[config.mk]
export PLATFORM = asap7
export DESIGN_NAME = nwse_button_pulser
export DESIGN_NICKNAME = d
export VERILOG_FILES = /design/src/rtl/btn_pkg.sv /design/src/rtl/btn_debounce.sv /design/src/rtl/nwse_button_pulser.sv
export SDC_FILE = /design/constraint.sdc
export NUM_CORES = 1
export LEC_CHECK = 0
export BUFFER_PORTS_ARGS = -buffer_cell BUFx2_ASAP7_75t_R
export CORE_ASPECT_RATIO = 0.9
export CORE_MARGIN = 1
export CORE_UTILIZATION = 24
export CORNER = BC
export DETAILED_ROUTE_END_ITERATION = 16
export MAX_ROUTING_LAYER = M5
export PLACE_DENSITY_LB_ADDON = 0.25
export SYNTH_ARGS = -nofsm -noshare
export SYNTH_HDL_FRONTEND = slang
export SYNTH_SLANG_ARGS = --single-unit
[constraint.sdc]
# times in ps, capacitances in fF
create_clock -name clk -period 330 [get_ports clk]
set_input_delay 16.5 -clock clk [delete_from_list [all_inputs] [get_ports clk]]
set_output_delay 16.5 -clock clk [all_outputs]
set_load 1 [all_outputs]
[src/rtl/btn_pkg.sv]
// Shared button indices, fixed N > W > S > E issue priority and the priority picker
// used by nwse_button_pulser.
package btn_pkg;

  localparam int unsigned BTN_N = 3;
  localparam int unsigned BTN_W = 2;
  localparam int unsigned BTN_S = 1;
  localparam int unsigned BTN_E = 0;

  // Highest priority first.
  localparam int unsigned BTN_PRIO [4] = '{BTN_N, BTN_W, BTN_S, BTN_E};

  // Returns the highest-priority set bit of v as a one-hot vector, or zero.
  function automatic logic [3:0] prio_pick(input logic [3:0] v);
    logic [3:0] r;
    r = '0;
    // Walk lowest to highest so the highest-priority hit is written last.
    for (int i = 3; i >= 0; i--) begin
      if (v[BTN_PRIO[i]]) begin
        r = '0;
        r[BTN_PRIO[i]] = 1'b1;
      end
    end
    return r;
  endfunction

endpackage

[src/rtl/btn_debounce.sv]
// Single-bit 2-FF synchroniser plus debounce counter; held flips after DEBOUNCE_CYCLES
// consecutive disagreeing cycles, and rise strobes on the cycle whose edge sets held to 1.
module btn_debounce #(
  parameter int DEBOUNCE_CYCLES = 1_000_000
) (
  input  logic clk,
  input  logic rst,
  input  logic raw,
  output logic held,
  output logic rise
);

  localparam int CW = $clog2(DEBOUNCE_CYCLES);
  localparam logic [CW-1:0] CNT_LAST = CW'(DEBOUNCE_CYCLES - 1);

  logic          sync_1;
  logic          sync_2;
  logic [CW-1:0] cnt;
  logic          flip;

  assign flip = (sync_2 != held) && (cnt == CNT_LAST);
  // Combinational so the press can be queued on the same edge held rises.
  assign rise = flip && sync_2;

  // NOTE: sequential state uses non-blocking assignments so every flop samples
  // pre-edge values; the reset here is synchronous, checked inside the clocked block.
  always_ff @(posedge clk) begin
    if (rst) begin
      sync_1 <= 1'b0;
      sync_2 <= 1'b0;
      cnt    <= '0;
      held   <= 1'b0;
    end else begin
      sync_1 <= raw;
      sync_2 <= sync_1;
      if (sync_2 == held) begin
        cnt <= '0;
      end else if (flip) begin
        held <= sync_2;
        cnt  <= '0;
      end else begin
        cnt <= cnt + 1'b1;
      end
    end
  end

endmodule

[src/rtl/nwse_button_pulser.sv]
// Debounces N/W/S/E buttons and issues one-hot single-cycle nwse pulses, one per press,
// serialised N > W > S > E. Define BTN_EXCLUSIVE_EN to drop chords and overlapping presses.
module nwse_button_pulser
  import btn_pkg::*;
#(
  parameter int DEBOUNCE_CYCLES = 1_000_000
) (
  input  logic       clk,
  input  logic       rst,
  input  logic [3:0] btn_raw,
  output logic [3:0] nwse,
  output logic [3:0] held
);

  logic [3:0] rise;
  logic [3:0] pending;
  logic [3:0] issue;
  logic [3:0] set_mask;

  for (genvar g = 0; g < 4; g++) begin : g_deb
    btn_debounce #(.DEBOUNCE_CYCLES(DEBOUNCE_CYCLES)) u_deb (
      .clk  (clk),
      .rst  (rst),
      .raw  (btn_raw[g]),
      .held (held[g]),
      .rise (rise[g])
    );
  end

  // NOTE: every always_comb output gets a default first so no latch is inferred.
  always_comb begin
    issue    = prio_pick(pending);
    set_mask = rise;
`ifdef BTN_EXCLUSIVE_EN
    // Accept a press only when it is the sole rise and nothing else is already held.
    if (!($onehot(rise) && (held == 4'b0000))) set_mask = 4'b0000;
`endif
  end

  // Issue reads the pre-edge pending, so a set and a clear on one edge both land.
  always_ff @(posedge clk) begin
    if (rst) begin
      pending <= '0;
      nwse    <= '0;
    end else begin
      nwse    <= issue;
      pending <= (pending & ~issue) | set_mask;
    end
  end

endmodule

[asap7_excerpts/config.mk]
# Excerpt of asap7/config.mk
# A value set with ?= is a default, which the design's own settings replace.
export DONT_USE_CELLS          = *x1p*_ASAP7* *xp*_ASAP7*
export DONT_USE_CELLS          += SDF* ICG*
export IO_PLACER_H             ?= M4
export IO_PLACER_V             ?= M5
export MIN_ROUTING_LAYER       ?= M2
export MIN_CLK_ROUTING_LAYER   ?= M4
export MAX_ROUTING_LAYER       ?= M7
[asap7_excerpts/tech.lef]
# Excerpt of asap7/lef/asap7_tech_1x_201209.lef
LAYER M1
  TYPE ROUTING ;
  DIRECTION VERTICAL ;
  PITCH 0.036 ;
  WIDTH 0.018 ;
END M1
LAYER M2
  TYPE ROUTING ;
  DIRECTION HORIZONTAL ;
  WIDTH 0.018 ;
  PITCH 0.045 0.036 ;
END M2
LAYER M3
  TYPE ROUTING ;
  DIRECTION VERTICAL ;
  PITCH 0.036 ;
  WIDTH 0.018 ;
END M3
LAYER M4
  TYPE ROUTING ;
  DIRECTION HORIZONTAL ;
  PITCH 0.048 ;
  WIDTH 0.024 ;
END M4
LAYER M5
  TYPE ROUTING ;
  DIRECTION VERTICAL ;
  PITCH 0.048 ;
  WIDTH 0.024 ;
END M5
LAYER M6
  TYPE ROUTING ;
  DIRECTION HORIZONTAL ;
  PITCH 0.064 ;
  WIDTH 0.032 ;
END M6
LAYER M7
  TYPE ROUTING ;
  DIRECTION VERTICAL ;
  PITCH 0.064 ;
  WIDTH 0.032 ;
  TYPE ROUTING ;
  DIRECTION VERTICAL ;
END M7
# Excerpt of asap7/lef/asap7sc7p5t_28_R_1x_220121a.lef
SITE asap7sc7p5t
  CLASS CORE ;
  SIZE 0.054 BY 0.270 ;
END asap7sc7p5t
[asap7_excerpts/setRC.tcl]
# Excerpt of asap7/setRC.tcl
# Resistance in kohm and capacitance in fF, per um of wire. Final timing uses extracted values instead.
set_layer_rc -layer M2 -resistance 4.62311E-02 -capacitance 1.84542E-01
set_layer_rc -layer M3 -resistance 3.63251E-02 -capacitance 1.53955E-01
set_layer_rc -layer M4 -resistance 2.03083E-02 -capacitance 1.89434E-01
set_layer_rc -layer M5 -resistance 1.93005E-02 -capacitance 1.71593E-01
set_layer_rc -layer M6 -resistance 1.18619E-02 -capacitance 1.76146E-01
set_layer_rc -layer M7 -resistance 1.25311E-02 -capacitance 1.47030E-01
set_wire_rc -signal -resistance 3.23151E-02 -capacitance 1.73323E-01
set_wire_rc -clock -resistance 5.13971E-02 -capacitance 1.44549E-01
[asap7_excerpts/cells.lib]
/* Excerpt of the cell library that the flow read, with its values unchanged. It holds, for a
   selection of cell families, the type with the most instances after synthesis of run 1. Some cells
   of the worst setup path after synthesis of run 1 are included. Some of that path's arcs have
   their delay table, in full. Further tables are examples, with their first few index points only.
   All files have the units and conditions of the first. Other cells, attributes and tables are
   omitted. */
/* asap7/lib/NLDM/asap7sc7p5t_INVBUF_RVT_FF_nldm_220122.lib.gz */
library (asap7sc7p5t_INVBUF_RVT_FF_nldm_211120) {
  delay_model : table_lookup;
  capacitive_load_unit (1,ff);
  leakage_power_unit : "1pW";
  time_unit : "1ps";
  voltage_unit : "1V";
  input_threshold_pct_fall : 50;
  input_threshold_pct_rise : 50;
  nom_temperature : 0;
  nom_voltage : 0.77;
  output_threshold_pct_fall : 50;
  output_threshold_pct_rise : 50;
  slew_lower_threshold_pct_fall : 10;
  slew_lower_threshold_pct_rise : 10;
  slew_upper_threshold_pct_fall : 90;
  slew_upper_threshold_pct_rise : 90;
  operating_conditions (PVT_0P77V_0C) {
    process : 1;
    temperature : 0;
    voltage : 0.77;
  }
  lu_table_template (delay_template_7x7_x1) {
    variable_1 : input_net_transition;
    variable_2 : total_output_net_capacitance;
  }
  cell (BUFx3_ASAP7_75t_R) {
    area : 0.08748;
    pin (Y) {
      direction : output;
      function : "A";
      timing () {
        related_pin : "A";
        timing_sense : positive_unate;
        timing_type : combinational;
        cell_fall (delay_template_7x7_x1) {
          index_1 ("5, 10, 20, 40, 80, 160, 320");
          index_2 ("1.44, 2.88, 5.76, 11.52, 23.04, 46.08, 92.16");
          values ( \
            "12.1753, 13.7857, 16.5021, 21.2998, 30.376, 48.2728, 83.9723", \
            "13.7892, 15.4008, 18.1104, 22.91, 31.9999, 49.9048, 85.5989", \
            "16.8735, 18.4813, 21.196, 26.0084, 35.091, 52.977, 88.6855", \
            "21.4569, 23.1935, 26.0286, 30.9357, 40.0614, 57.9568, 93.6266", \
            "27.9178, 29.7985, 32.795, 37.8172, 47.0131, 64.9496, 100.498", \
            "36.7644, 38.8452, 42.1467, 47.4446, 56.6964, 74.5096, 110.114", \
            "49.6091, 51.953, 55.6697, 61.3955, 71.0156, 88.8578, 124.479" \
          );
        }
      }
    }
    pin (A) {
      direction : input;
      capacitance : 0.693513;
    }
  }
}
/* asap7/lib/NLDM/asap7sc7p5t_SIMPLE_RVT_FF_nldm_211120.lib.gz */
library (asap7sc7p5t_SIMPLE_RVT_FF_nldm_250407) {
  lu_table_template (delay_template_7x7) {
    variable_1 : input_net_transition;
    variable_2 : total_output_net_capacitance;
  }
  cell (AND2x2_ASAP7_75t_R) {
    area : 0.08748;
    pin (Y) {
      direction : output;
      function : "(A * B)";
      timing () {
        related_pin : "B";
        timing_sense : positive_unate;
        timing_type : combinational;
        cell_rise (delay_template_7x7) {
          index_1 ("5, 10, 20, 40, 80, 160, 320");
          index_2 ("1.44, 2.88, 5.76, 11.52, 23.04, 46.08, 92.16");
          values ( \
            "14.5526, 17.064, 21.3821, 29.3052, 44.6323, 75.0805, 135.871", \
            "16.0074, 18.5079, 22.8394, 30.7643, 46.0984, 76.553, 137.348", \
            "18.674, 21.1732, 25.5252, 33.439, 48.7714, 79.2408, 140.036", \
            "22.2, 24.7497, 29.1523, 37.1895, 52.5519, 83.0027, 143.811", \
            "26.787, 29.3834, 33.8191, 41.8233, 57.2419, 87.7866, 148.593", \
            "32.2677, 35.0826, 39.6322, 47.6557, 62.9111, 93.4601, 154.605", \
            "38.3376, 41.5458, 46.4652, 54.6509, 69.957, 100.328, 161.188" \
          );
        }
      }
    }
    pin (A) {
      direction : input;
      capacitance : 0.565527;
    }
    pin (B) {
      direction : input;
      capacitance : 0.577011;
    }
  }
  cell (AND3x1_ASAP7_75t_R) {
    area : 0.08748;
    cell_leakage_power : 64.4823;
    leakage_power () {
      value : 64.4823;
    }
    pin (Y) {
      direction : output;
      function : "(A * B * C)";
    }
    pin (A) {
      direction : input;
      capacitance : 0.653322;
    }
    pin (B) {
      direction : input;
      capacitance : 0.612447;
    }
    pin (C) {
      direction : input;
      capacitance : 0.645417;
    }
  }
  cell (NAND2x1_ASAP7_75t_R) {
    area : 0.08748;
    cell_leakage_power : 73.0228;
    leakage_power () {
      value : 73.0228;
    }
    pin (Y) {
      direction : output;
      function : "(!A) + (!B)";
    }
    pin (A) {
      direction : input;
      capacitance : 1.07898;
    }
    pin (B) {
      direction : input;
      capacitance : 1.08055;
    }
  }
}
/* asap7/lib/NLDM/asap7sc7p5t_SEQ_RVT_FF_nldm_220123.lib */
library (asap7sc7p5t_SEQ_RVT_FF_nldm_220123) {
  power_lut_template (passive_power_template_7x1) {
    variable_1 : input_transition_time;
  }
  cell (DFFHQNx1_ASAP7_75t_R) {
    area : 0.2916;
    leakage_power () {
      value : 150.698;
    }
    pin (QN) {
      direction : output;
      function : "IQN";
    }
    pin (CLK) {
      direction : input;
      capacitance : 0.52201;
      internal_power () {
        when : "(!D * !QN)";
        fall_power (passive_power_template_7x1) {
          index_1 ("5, 10, 20");
          values ( \
            "0.729938, 0.724046, 0.718802" \
          );
        }
      }
    }
    pin (D) {
      direction : input;
      capacitance : 0.62135;
    }
    ff (IQN,IQNN) {
      clocked_on : "CLK";
      next_state : "!D";
    }
  }
}
# Yosys cells after proc, flatten, opt, wreduce, memory -nomap -nowiden
# Cells that the tools add are included.
dict set report word_totals {
  ff_bits 100
  inputBits 6
  output_inout_bits 8
  elab_cells 61
}
dict set report classes {
  n_addsub 4
  eq_ne 12
  n_mux 4
  bitwise 7
  n_reduce_logical 16
}
# cell n
set op_table {}
lappend op_table {{20-bit by 1-bit adder with 20-bit output (second input constant)} 4}
lappend op_table {{20-bit equality test (second input constant)} 4}
lappend op_table {{4-bit 2-to-1 mux} 3}
lappend op_table {{3-bit OR reduction} 4}
lappend op_table {{1-bit logical AND} 8}
lappend op_table {{2-bit AND reduction} 4}
lappend op_table {{4-bit bitwise AND} 1}
lappend op_table {{1-bit equality test} 4}
lappend op_table {{1-bit inequality test} 4}
lappend op_table {{1-bit inverter} 4}
lappend op_table {{4-bit inverter} 1}
lappend op_table {{4-bit bitwise OR} 1}
lappend op_table {{1-bit 2-to-1 mux} 1}

# Depth between registers and ports, before layout
# Gate-level depths: netlist of run 1.
dict set report depth {
  depth_word 7
  mapped_depth 7
  mapped_depth_nobuf 5
}

# Cells and area by module
# Synthesis of run 1 repeated with hierarchy kept, for this count alone.
dict set report unflattened {
  hier_cells 490
  hier_area_um2 68.118
}
# mod instances cells_per_inst area_each_um2 seq_area_each_um2
set by_module_without_submodules {}
lappend by_module_without_submodules {btn_debounce 4 115 15.907 6.707}
lappend by_module_without_submodules {nwse_button_pulser 1 30 4.491 2.333}

# Least setup slack after synthesis of run 1
# OpenSTA, ideal clock, no wires.
dict set report synth_timing {
  path_type {reg2reg}
  startpoint {register g_deb[3].u_deb.cnt[0]}
  endpoint {register g_deb[3].u_deb.cnt[17]}
  setup_time_ps 15.0
  arrival_time_ps 212.6
  t_required_ps 315.0
  slack_ps 102.4
  stages_incl_launch_ff 7
  path_buffers 1
  synth_period_minus_slack_ps 227.6
  cell_sequence {DFFHQNx1 > OR5x1 > OR5x1 > BUFx3 > OR4x1 > XOR2x2 > AND2x2}
}
dict set report synth_between {
  elab_chain_len 3
  word_cells_on_any_way 4
  classes_between {add/sub: 1; eq/ne: 1; reduce/logical: 2}
}
# element line_no
set synth_rtl {}
lappend synth_rtl {{start: declaration} btn_debounce.sv:18} ;# logic [CW-1:0] cnt;
lappend synth_rtl {{start signal: assignment} btn_debounce.sv:42} ;# cnt <= cnt + 1'b1;
lappend synth_rtl {{branches (longest 3 deep; another with 20-bit by 1-bit adder with 20-bit output)} -}
# Parallel ways; which one is timed is not known.
# A chain may end at the register's enable or synchronous reset.

# Worst setup path after layout of run 1
# Ends and elaborated chain as after synthesis.

# Cells and area after synthesis of run 1, for the excerpt's cell types
# lib_cell n total_area_um2
set synth_cell_usage {}
lappend synth_cell_usage {DFFHQNx1 100 29.160}
lappend synth_cell_usage {AND3x1 61 5.336}
lappend synth_cell_usage {NAND2x1 55 4.811}
lappend synth_cell_usage {AND2x2 27 2.362}
lappend synth_cell_usage {BUFx3 2 0.175}
lappend synth_cell_usage {{types not in the excerpt (24)} 199 19.610}
lappend synth_cell_usage {total 444 61.455}

# Worst setup path after synthesis of run 1, arc by arc
# OpenSTA, ideal clock, no wires.
dict set report synth_launch {
  path_type {reg2reg}
  launch_clk_at_ps 0.0
}
# lib_cell arc edge_in_out input_transition_ps fanout load_cap_fF arc_delay_ps
set synth_arcs {}
lappend synth_arcs {DFFHQNx1 {CLK to QN} {rise to fall} 0.0 5 3.99 43.5}
lappend synth_arcs {OR5x1 {A to Y} {fall to fall} 30.0 5 3.51 41.0}
lappend synth_arcs {OR5x1 {E to Y} {fall to fall} 25.8 1 0.69 34.4}
lappend synth_arcs {BUFx3 {A to Y} {fall to fall} 11.3 10 6.58 19.2}
lappend synth_arcs {OR4x1 {D to Y} {fall to fall} 14.1 3 2.76 34.1}
lappend synth_arcs {XOR2x2 {B to Y} {fall to rise} 20.4 1 0.58 26.9}
lappend synth_arcs {AND2x2 {B to Y} {rise to rise} 6.6 1 0.62 13.6}
dict set report synth_path_end {
  arrival_time_ps 212.6
  t_required_ps 315.0
  slack_ps 102.4
}

==> results.txt, run 1 <==
----------------------------------------------------
[Outcome]
  Run status ... complete, no violations

[Yosys]
  Summed instance area of the synthesized netlist ... 61.5 um2
  Sequential element share of the synthesized area ... 0.474
  Yosys reg bits ... 100
  Library cell occupying the most area in the post-synthesis netlist ... DFFHQNx1_ASAP7_75t_R
  Area share of the leading cell type in the synthesized netlist ... 0.474
  Synth area leaders ... DFFHQNx1_ASAP7_75t_R (47%), AND3x1_ASAP7_75t_R (8.7%), NAND2x1_ASAP7_75t_R (7.8%)
  Synthesized netlist cell count ... 444
  Mapped Nets ... 450
  Number of library cell types mapped by synthesis ... 29
  Syn. warnings ... 1
  Average cell area after synthesis ... 0.138 um2

[Timing]
  Final Setup Violations ... 0
  Clock tree skew after final layout ... 3.83 ps
  Normalized max-slew margin ... 0.695
  Final setup TNS ... 0 ps
  Measured slew at the worst slew-check pin ... 97.6 ps
  Unrepaired setup endpoints after global routing ... false
  Post-layout min period ... 239 ps
  Count of final hold-check violations ... 0
  Max-slew violation count ... 0
  Fmax ... 4180 MHz
  Final worst-path cycle share ... 0.725

[Detailed routing]
  Total via count in the routed design ... 3601
  Ratio of routed vias to standard cells ... 6.20
  First-pass detailed-route iteration total ... 3
  Total routed wirelength ... 922 um
  DRT antenna net count ... 0
  Mean routed wirelength per cell ... 1.59 um
  DRC violation count after routing ... 0
  Violation count after the first detailed-routing iteration ... 89

[Power]
  Overall power after layout ... 816 uW
  Maximum VDD drop ... 0.00334 V
  Power density relative to cell area ... 12000 nW/um2
  Leakage power summed over all cells ... 40.6 nW

[Hold path]
  Number of instances on the worst hold path ... 5
  Hold endpoint ... g_deb[2].u_deb.sync_1
  Classification of the worst-slack hold path ... input pin to flip-flop
  Worst hold start ... btn_raw[2]

[Placement]
  PortBufs ... 13
  Gp weighted congestion ... 0.580
  Half-perimeter wire length of the detailed placement result ... 653 um

[Floorplan]
  Count of pins on the block boundary ... 14
  Die outline height ... 17.2 um
  Total Die Area ... 324 um2
  Die Wd ... 18.9 um
  Number of rows created at floorplan ... 55
  Core region area ... 249 um2
  Starting density of the core ... 0.246

[Setup path]
  Highest cell delay on the worst timing path ... 56 ps
  Worst-path fanout max ... 10
  Reg-to-Reg Start ... g_deb[3].u_deb.cnt[0]
  Worst R2R End ... g_deb[3].u_deb.cnt[17]
  Worst Path Class, Setup ... flip-flop to flip-flop
  Worst path most repeated cell ... OR5x1_ASAP7_75t_R
  Cells on worst reg2reg path ... 5
  Worst path bufs/invs ... 0
  Setup crit start kind ... flip-flop
  CP max stage cell ... OR5x1_ASAP7_75t_R
  Arrival time of the worst setup path ... 282 ps
  Top Family by Delay on Critical Path ... simple AND/OR/NAND/NOR gates
  Crit end category ... flip-flop
  Setup slack of the worst register-to-register path ... 91 ps
  Worst-path cell chain ... OR5x1 > OR5x1 > OR4x1 > XOR2x2 > AND2x2
  Critical path required time ... 373 ps

[CTS]
  PostCTS Resize Cnt ... 0
  Clock transition at path regs ... 23 ps
  Clock tree from TritonCTS ... done
  Number of buffers on the longest clock path ... 2
  Clock Latency Late Sink ... 51 ps
  Clock buffer count from CTS ... 9
  Post-CTS Repair Setup Buffers ... 0
  CTS Root Cell ... BUFx4_ASAP7_75t_R
  TritonCTS sink count ... 100
  Clock H-tree levels ... 3

[Finish]
  Diodes inserted ... 0
  Leading cell type in the layout, fill and taps excluded ... DFFHQNx1_ASAP7_75t_R
  Relative area change from synthesis to final layout ... 10.4%
  Number of nets in the final layout ... 472
  Most used cells in the layout excluding fill and tap cells ... DFFHQNx1_ASAP7_75t_R (100), AND3x1_ASAP7_75t_R (61), NAND2x1_ASAP7_75t_R (55)
  Layout cell share with drive strength beyond 1 ... 0.276

[Global route]
  Vias in the first global route ... 3468
  Pin count of the biggest net entering global routing ... 21
  Residual overflow from global routing ... 0
  Wire length of the first global-routing pass ... 1540 um
  Tot GR Track Use ... 0.0472

[Flow run]
  Max Cap Violations ... 0

----------------------------------------------------
==> registers in the layout, indices dropped and copies added, names as in the netlist <==
signal and cells:
pending 4, g_deb.u_deb.held 4, g_deb.u_deb.sync_1 4, g_deb.u_deb.sync_2 4, nwse 4, g_deb.u_deb.cnt 80
==> worst max path at each step <==
| stage | startpoint | end | slack [ps] | depth (start not counted) |
|---|---|---|---|---|
| after floorplan | g_deb[3].u_deb.cnt[0] | g_deb[3].u_deb.cnt[17] | 102 | 6 |
| after global placement | g_deb[3].u_deb.cnt[0] | g_deb[3].u_deb.cnt[17] | 92 | 5 |
| after detailed placement | g_deb[3].u_deb.cnt[0] | g_deb[3].u_deb.cnt[17] | 90 | 5 |
| after CTS | g_deb[3].u_deb.cnt[0] | g_deb[3].u_deb.cnt[17] | 90 | 5 |
| after global routing | g_deb[3].u_deb.cnt[0] | g_deb[3].u_deb.cnt[17] | 85 | 5 |
| final | g_deb[3].u_deb.cnt[0] | g_deb[3].u_deb.cnt[17] | 91 | 5 |
==> where the power goes <==
part           internal (mW)  switching [mW]
registers              0.455         0.00207
clock network          0.175           0.168
logic                0.00790         0.00776
total                  0.638           0.178
==> per-stage QoR <==
step,cell area (um2),util,hold WS (ps),cells,setup slack (ps)
3_3_place_gp,64.1,0.257,30.6,550,91.9
6_report,67.8,0.272,11.2,581,90.9
2_1_floorplan,61.5,-,18.7,444,102
4_1_cts,67.7,0.271,0.618,579,90.5
5_1_grt,67.8,0.272,8.79,581,84.8
3_5_place_dp,64.1,0.257,30.5,550,89.9
==> cells by family after synthesis <==
kind of cell / Yosys count / share of synthesized area
buf+inv: 46 / 0.0448
simple gates: 253 / 0.382
flops: 100 / 0.474
compound gates: 24 / 0.0441
xor+xnor: 21 / 0.0548
==> repair_timing <==
action                     in CTS  in global routing
hold endpoints to repair       12                  2
setup endpoints to repair       0                  0
hold buffers                   13                  2
==> final cells by class <==
type | instances | area [um2]
Clock buffer | 12 | 2.03
Inverter | 29 | 1.27
Fill cell | 1080 | 182
Clock inverter | 4 | 0.583
Timing Repair Buffer | 28 | 2.04
Sequential cell | 100 | 29.2
Multi-Input combinational cell | 298 | 29.5
Tap cell | 110 | 3.21
==> Yosys cell counts, drive strengths merged <==
cell type,n
NAND3,1
XOR2,16
OR3,28
AND5,2
AND2,27
XNOR2,5
BUF,17
OA21,3
AOI21,1
OR4,19
INV,29
AND4,8
DFFHQN,100
AO22,1
OR2,24
NAND2,55
AND3,62
NOR3,2
NOR2,11
OA211,4
OAI21,13
OR5,14
AO21,2
==> worst register-to-register path: cells and delay by family, from the launching register on <==
| family | cells | stage delay [ps] |
|---|---|---|
| flip-flops | 1 | 51 |
| AND/OR/NAND/NOR | 4 | 154 |
| XOR/XNOR | 1 | 28 |
==> routing by layer <==
metal / vias to the layer above / GRT usage / wire [um]
M5: 0 / 0.0100 / 20
M3: 89 / 0.0677 / 426
M2: 1935 / 0.0814 / 427
M4: 20 / 0.0186 / 48
M6: 0 / - / 0
M1: 1557 / - / -
M7: - / - / 0
Power figures use the tool's default switching activity.
==> inputs of run 2 (changes only) <==
- ABC_AREA: not set -> 1
- clock period: 330 -> 240 ps (I/O delays scaled with it)
==> run 2 against run 1 <==
  * Via count increased by 23%
  * Clock-buffer cell count is the same
  * Critical path depth up 3
  * Wire length grew 28%
  * Combinational power up 93%
  * Non-clock buffer count is 10 higher
  * Sequential cell count did not move
  * Maximum frequency up 11%
  * Largest cell class unchanged
  * Largest power group unchanged
  * Highest routed layer unchanged
==> results.txt, run 2 <==
----------------------------------------------------
[Outcome]
  Run status ... complete, no violations (unchanged)

[Detailed routing]
  DRT antenna net count ... 0 (unchanged)
  Ratio of routed vias to standard cells ... 5.65 (was 6.20)
  Violation count after the first detailed-routing iteration ... 78 (was 89)
  DRC violation count after routing ... 0 (unchanged)
  First-pass detailed-route iteration total ... 4 (was 3)
  Total via count in the routed design ... 4423 (was 3601)
  Total routed wirelength ... 1180 um (was 922 um)
  Mean routed wirelength per cell ... 1.51 um (was 1.59 um)

[Floorplan]
  Starting density of the core ... 0.244 (was 0.246)
  Count of pins on the block boundary ... 14 (unchanged)
  Number of rows created at floorplan ... 63 (was 55)
  Core region area ... 324 um2 (was 249 um2)
  Total Die Area ... 406 um2 (was 324 um2)
  Die outline height ... 19.2 um (was 17.2 um)
  Die Wd ... 21.1 um (was 18.9 um)

[Global route]
  Tot GR Track Use ... 0.0488 (was 0.0472)
  Residual overflow from global routing ... 0 (unchanged)
  Wire length of the first global-routing pass ... 1970 um (was 1540 um)
  Vias in the first global route ... 4200 (was 3468)
  Pin count of the biggest net entering global routing ... 18 (was 21)

[Timing]
  Measured slew at the worst slew-check pin ... 61.7 ps (was 97.6 ps)
  Max-slew violation count ... 0 (unchanged)
  Final Setup Violations ... 0 (unchanged)
  Clock tree skew after final layout ... 4.06 ps (was 3.83 ps)
  Worst setup slack after layout ... 23.9 ps (was 90.9 ps)
  Unrepaired setup endpoints after global routing ... false (unchanged)
  Final setup TNS ... 0 ps (unchanged)
  Post-layout min period ... 216 ps (was 239 ps)
  Fmax ... 4630 MHz (was 4180 MHz)
  Normalized max-slew margin ... 0.807 (was 0.695)
  Count of final hold-check violations ... 0 (unchanged)
  Final worst-path cycle share ... 0.900 (was 0.725)

[Finish]
  Relative area change from synthesis to final layout ... 9.40% (was 10.4%)
  Diodes inserted ... 0 (unchanged)
  Most used cells in the layout excluding fill and tap cells ... NOR2x1_ASAP7_75t_R (123), DFFHQNx1_ASAP7_75t_R (100), INVx1_ASAP7_75t_R (79) (was DFFHQNx1_ASAP7_75t_R (100), AND3x1_ASAP7_75t_R (61), NAND2x1_ASAP7_75t_R (55))
  Leading cell type in the layout, fill and taps excluded ... NOR2x1_ASAP7_75t_R (was DFFHQNx1_ASAP7_75t_R)
  Register with the most flip-flops ... g_deb.u_deb.cnt (unchanged)
  Number of flip-flops in the largest register ... 80 (unchanged)
  Layout cell share with drive strength beyond 1 ... 0.225 (was 0.276)
  Number of nets in the final layout ... 658 (was 472)
  Non-filler cells in the finished layout ... 783 (was 581)
  Post-route core utilization ... 0.266 (was 0.272)

[Setup path]
  Highest cell delay on the worst timing path ... 50 ps (was 56 ps)
  Crit end category ... flip-flop (unchanged)
  Setup crit start kind ... flip-flop (unchanged)
  Arrival time of the worst setup path ... 257 ps (was 282 ps)
  Worst-path cell chain ... NOR2x2 > NAND2x1 > NOR2x1 > NAND2x1 > NOR2x1 > AOI21x1 > INVx2 > AOI21x1 (was OR5x1 > OR5x1 > OR4x1 > XOR2x2 > AND2x2)
  Critical path required time ... 281 ps (was 373 ps)
  Worst Path Class, Setup ... flip-flop to flip-flop (unchanged)
  Worst-path fanout max ... 9 (was 10)
  CP max stage cell ... DFFHQNx1_ASAP7_75t_R (was OR5x1_ASAP7_75t_R)

[CTS]
  Clock Latency Late Sink ... 52 ps (was 51 ps)
  Clock tree from TritonCTS ... done (unchanged)
  Clock H-tree levels ... 3 (unchanged)
  TritonCTS sink count ... 100 (unchanged)
  Clock buffer count from CTS ... 9 (unchanged)
  Clock transition at path regs ... 24 ps (was 23 ps)
  CTS Root Cell ... BUFx4_ASAP7_75t_R (unchanged)
  Number of buffers on the longest clock path ... 2 (unchanged)

[Yosys]
  Share of synthesized flip-flops with an asynchronous set or reset ... 0 (unchanged)
  Sequential element share of the synthesized area ... 0.369 (was 0.474)
  Synthesized netlist cell count ... 621 (was 444)
  Number of library cell types mapped by synthesis ... 25 (was 29)
  Most used standard cells in the synthesized netlist ... NOR2x1_ASAP7_75t_R (123), DFFHQNx1_ASAP7_75t_R (100), INVx1_ASAP7_75t_R (79) (was DFFHQNx1_ASAP7_75t_R (100), AND3x1_ASAP7_75t_R (61), NAND2x1_ASAP7_75t_R (55))
  Predominant post-synthesis flop cell ... DFFHQNx1_ASAP7_75t_R (unchanged)
  Library cell occupying the most area in the post-synthesis netlist ... DFFHQNx1_ASAP7_75t_R (unchanged)
  Summed instance area of the synthesized netlist ... 79.0 um2 (was 61.5 um2)
  Synth area leaders ... DFFHQNx1_ASAP7_75t_R (37%), NOR2x1_ASAP7_75t_R (14%), NAND2x1_ASAP7_75t_R (7.4%) (was DFFHQNx1_ASAP7_75t_R (47%), AND3x1_ASAP7_75t_R (8.7%), NAND2x1_ASAP7_75t_R (7.8%))
  Average cell area after synthesis ... 0.127 um2 (was 0.138 um2)
  Syn. warnings ... 1 (unchanged)
  Area share of the leading cell type in the synthesized netlist ... 0.369 (was 0.474)
  Mapped Nets ... 627 (was 450)
  Most used standard cell by instance count after synthesis ... NOR2x1_ASAP7_75t_R (was DFFHQNx1_ASAP7_75t_R)
  Yosys reg bits ... 100 (unchanged)

[Hold path]
  Classification of the worst-slack hold path ... input pin to flip-flop (unchanged)

[Placement]
  Worst slack at placement ... 25.8 ps (was 89.9 ps)
  PortBufs ... 13 (unchanged)
  # placed instances ... 753 (was 550)
  Gp weighted congestion ... 0.564 (was 0.580)
  Half-perimeter wire length of the detailed placement result ... 878 um (was 653 um)

[Power]
  Maximum VDD drop ... 0.00391 V (was 0.00334 V)
  Leakage power summed over all cells ... 50.5 nW (was 40.6 nW)
  Power density relative to cell area ... 12900 nW/um2 (was 12000 nW/um2)

[Flow run]
  Max Cap Violations ... 0 (unchanged)

----------------------------------------------------
-- run 2: cell families after synthesis --
family	after synthesis	share of synthesized area
xor gates and xnor gates	40	0.0812
buffers and inverters	100	0.0653
AOI/OAI and AO/OA	57	0.0803
DFF	100	0.369
and+or+nand+nor	324	0.404
-- run 2: through the flow --
| step | area, um2 | hold slack (ps) | total power [mW] |
|---|---|---|---|
| 2_1_floorplan | 79.0 | 14.2 | 0.675 |
| 3_3_place_gp | 83.1 | 27.5 | 0.680 |
| 3_5_place_dp | 83.1 | 27.2 | 0.680 |
| 4_1_cts | 86.4 | 3.66 | 1.13 |
| 5_1_grt | 86.4 | 2.47 | 1.15 |
| 6_report | 86.4 | 5.97 | 1.12 |
-- run 2: area by class of cell --
class | count | area [um2]
fill | 1452 | 238
multi-input combinational | 421 | 44.7
sequential | 100 | 29.2
tap | 126 | 3.67
inverter | 82 | 3.63
timing repair buffer | 38 | 2.99
clock buffer | 12 | 1.87
clock inverter | 4 | 0.423
-- run 2: path summary, 6_finish.rpt --
path | slack, ps | cells past startpoint | startpoint | end
setup / recovery | 24 | 8 | g_deb[1].u_deb.cnt[0] | g_deb[1].u_deb.cnt[15]
hold / removal | 6 | 5 | btn_raw[2] | g_deb[2].u_deb.sync_1
setup reg to reg | 24 | 8 | g_deb[1].u_deb.cnt[0] | g_deb[1].u_deb.cnt[15]
hold reg to reg | 31 | 1 | g_deb[0].u_deb.sync_1 | g_deb[0].u_deb.sync_2
-- run 2: power breakdown --
group / internal, mW / switching [mW]
Combinational: 0.0138 / 0.0165
Clock: 0.220 / 0.239
Sequential: 0.626 / 0.00245
Total: 0.860 / 0.258
-- run 2: timing repair --
action / 4_1_cts / 5_1_grt
hold endpoints to repair: 10 / 0
setup buffers: 0 / 0
resized for setup: 0 / 0
hold buffers: 14 / 0
-- run 2: critical path: cells and delay by family, from the launching register on --
| family | cells | cell delay [ps] |
|---|---|---|
| and+or+nand+nor | 5 | 89 |
| AOI/OAI and AO/OA | 2 | 37 |
| buffers and inverters | 1 | 26 |
| DFF | 1 | 50 |
-- run 2: layer usage --
metal  global-route usage  routed length (um)  part of all wire
M2                 0.0952                 606              0.51
M4                 0.0152                  42             0.036
M3                 0.0657                 516              0.44
M5                0.00776                  15             0.013
M7                      -                   0                 0
M6                      -                   0                 0
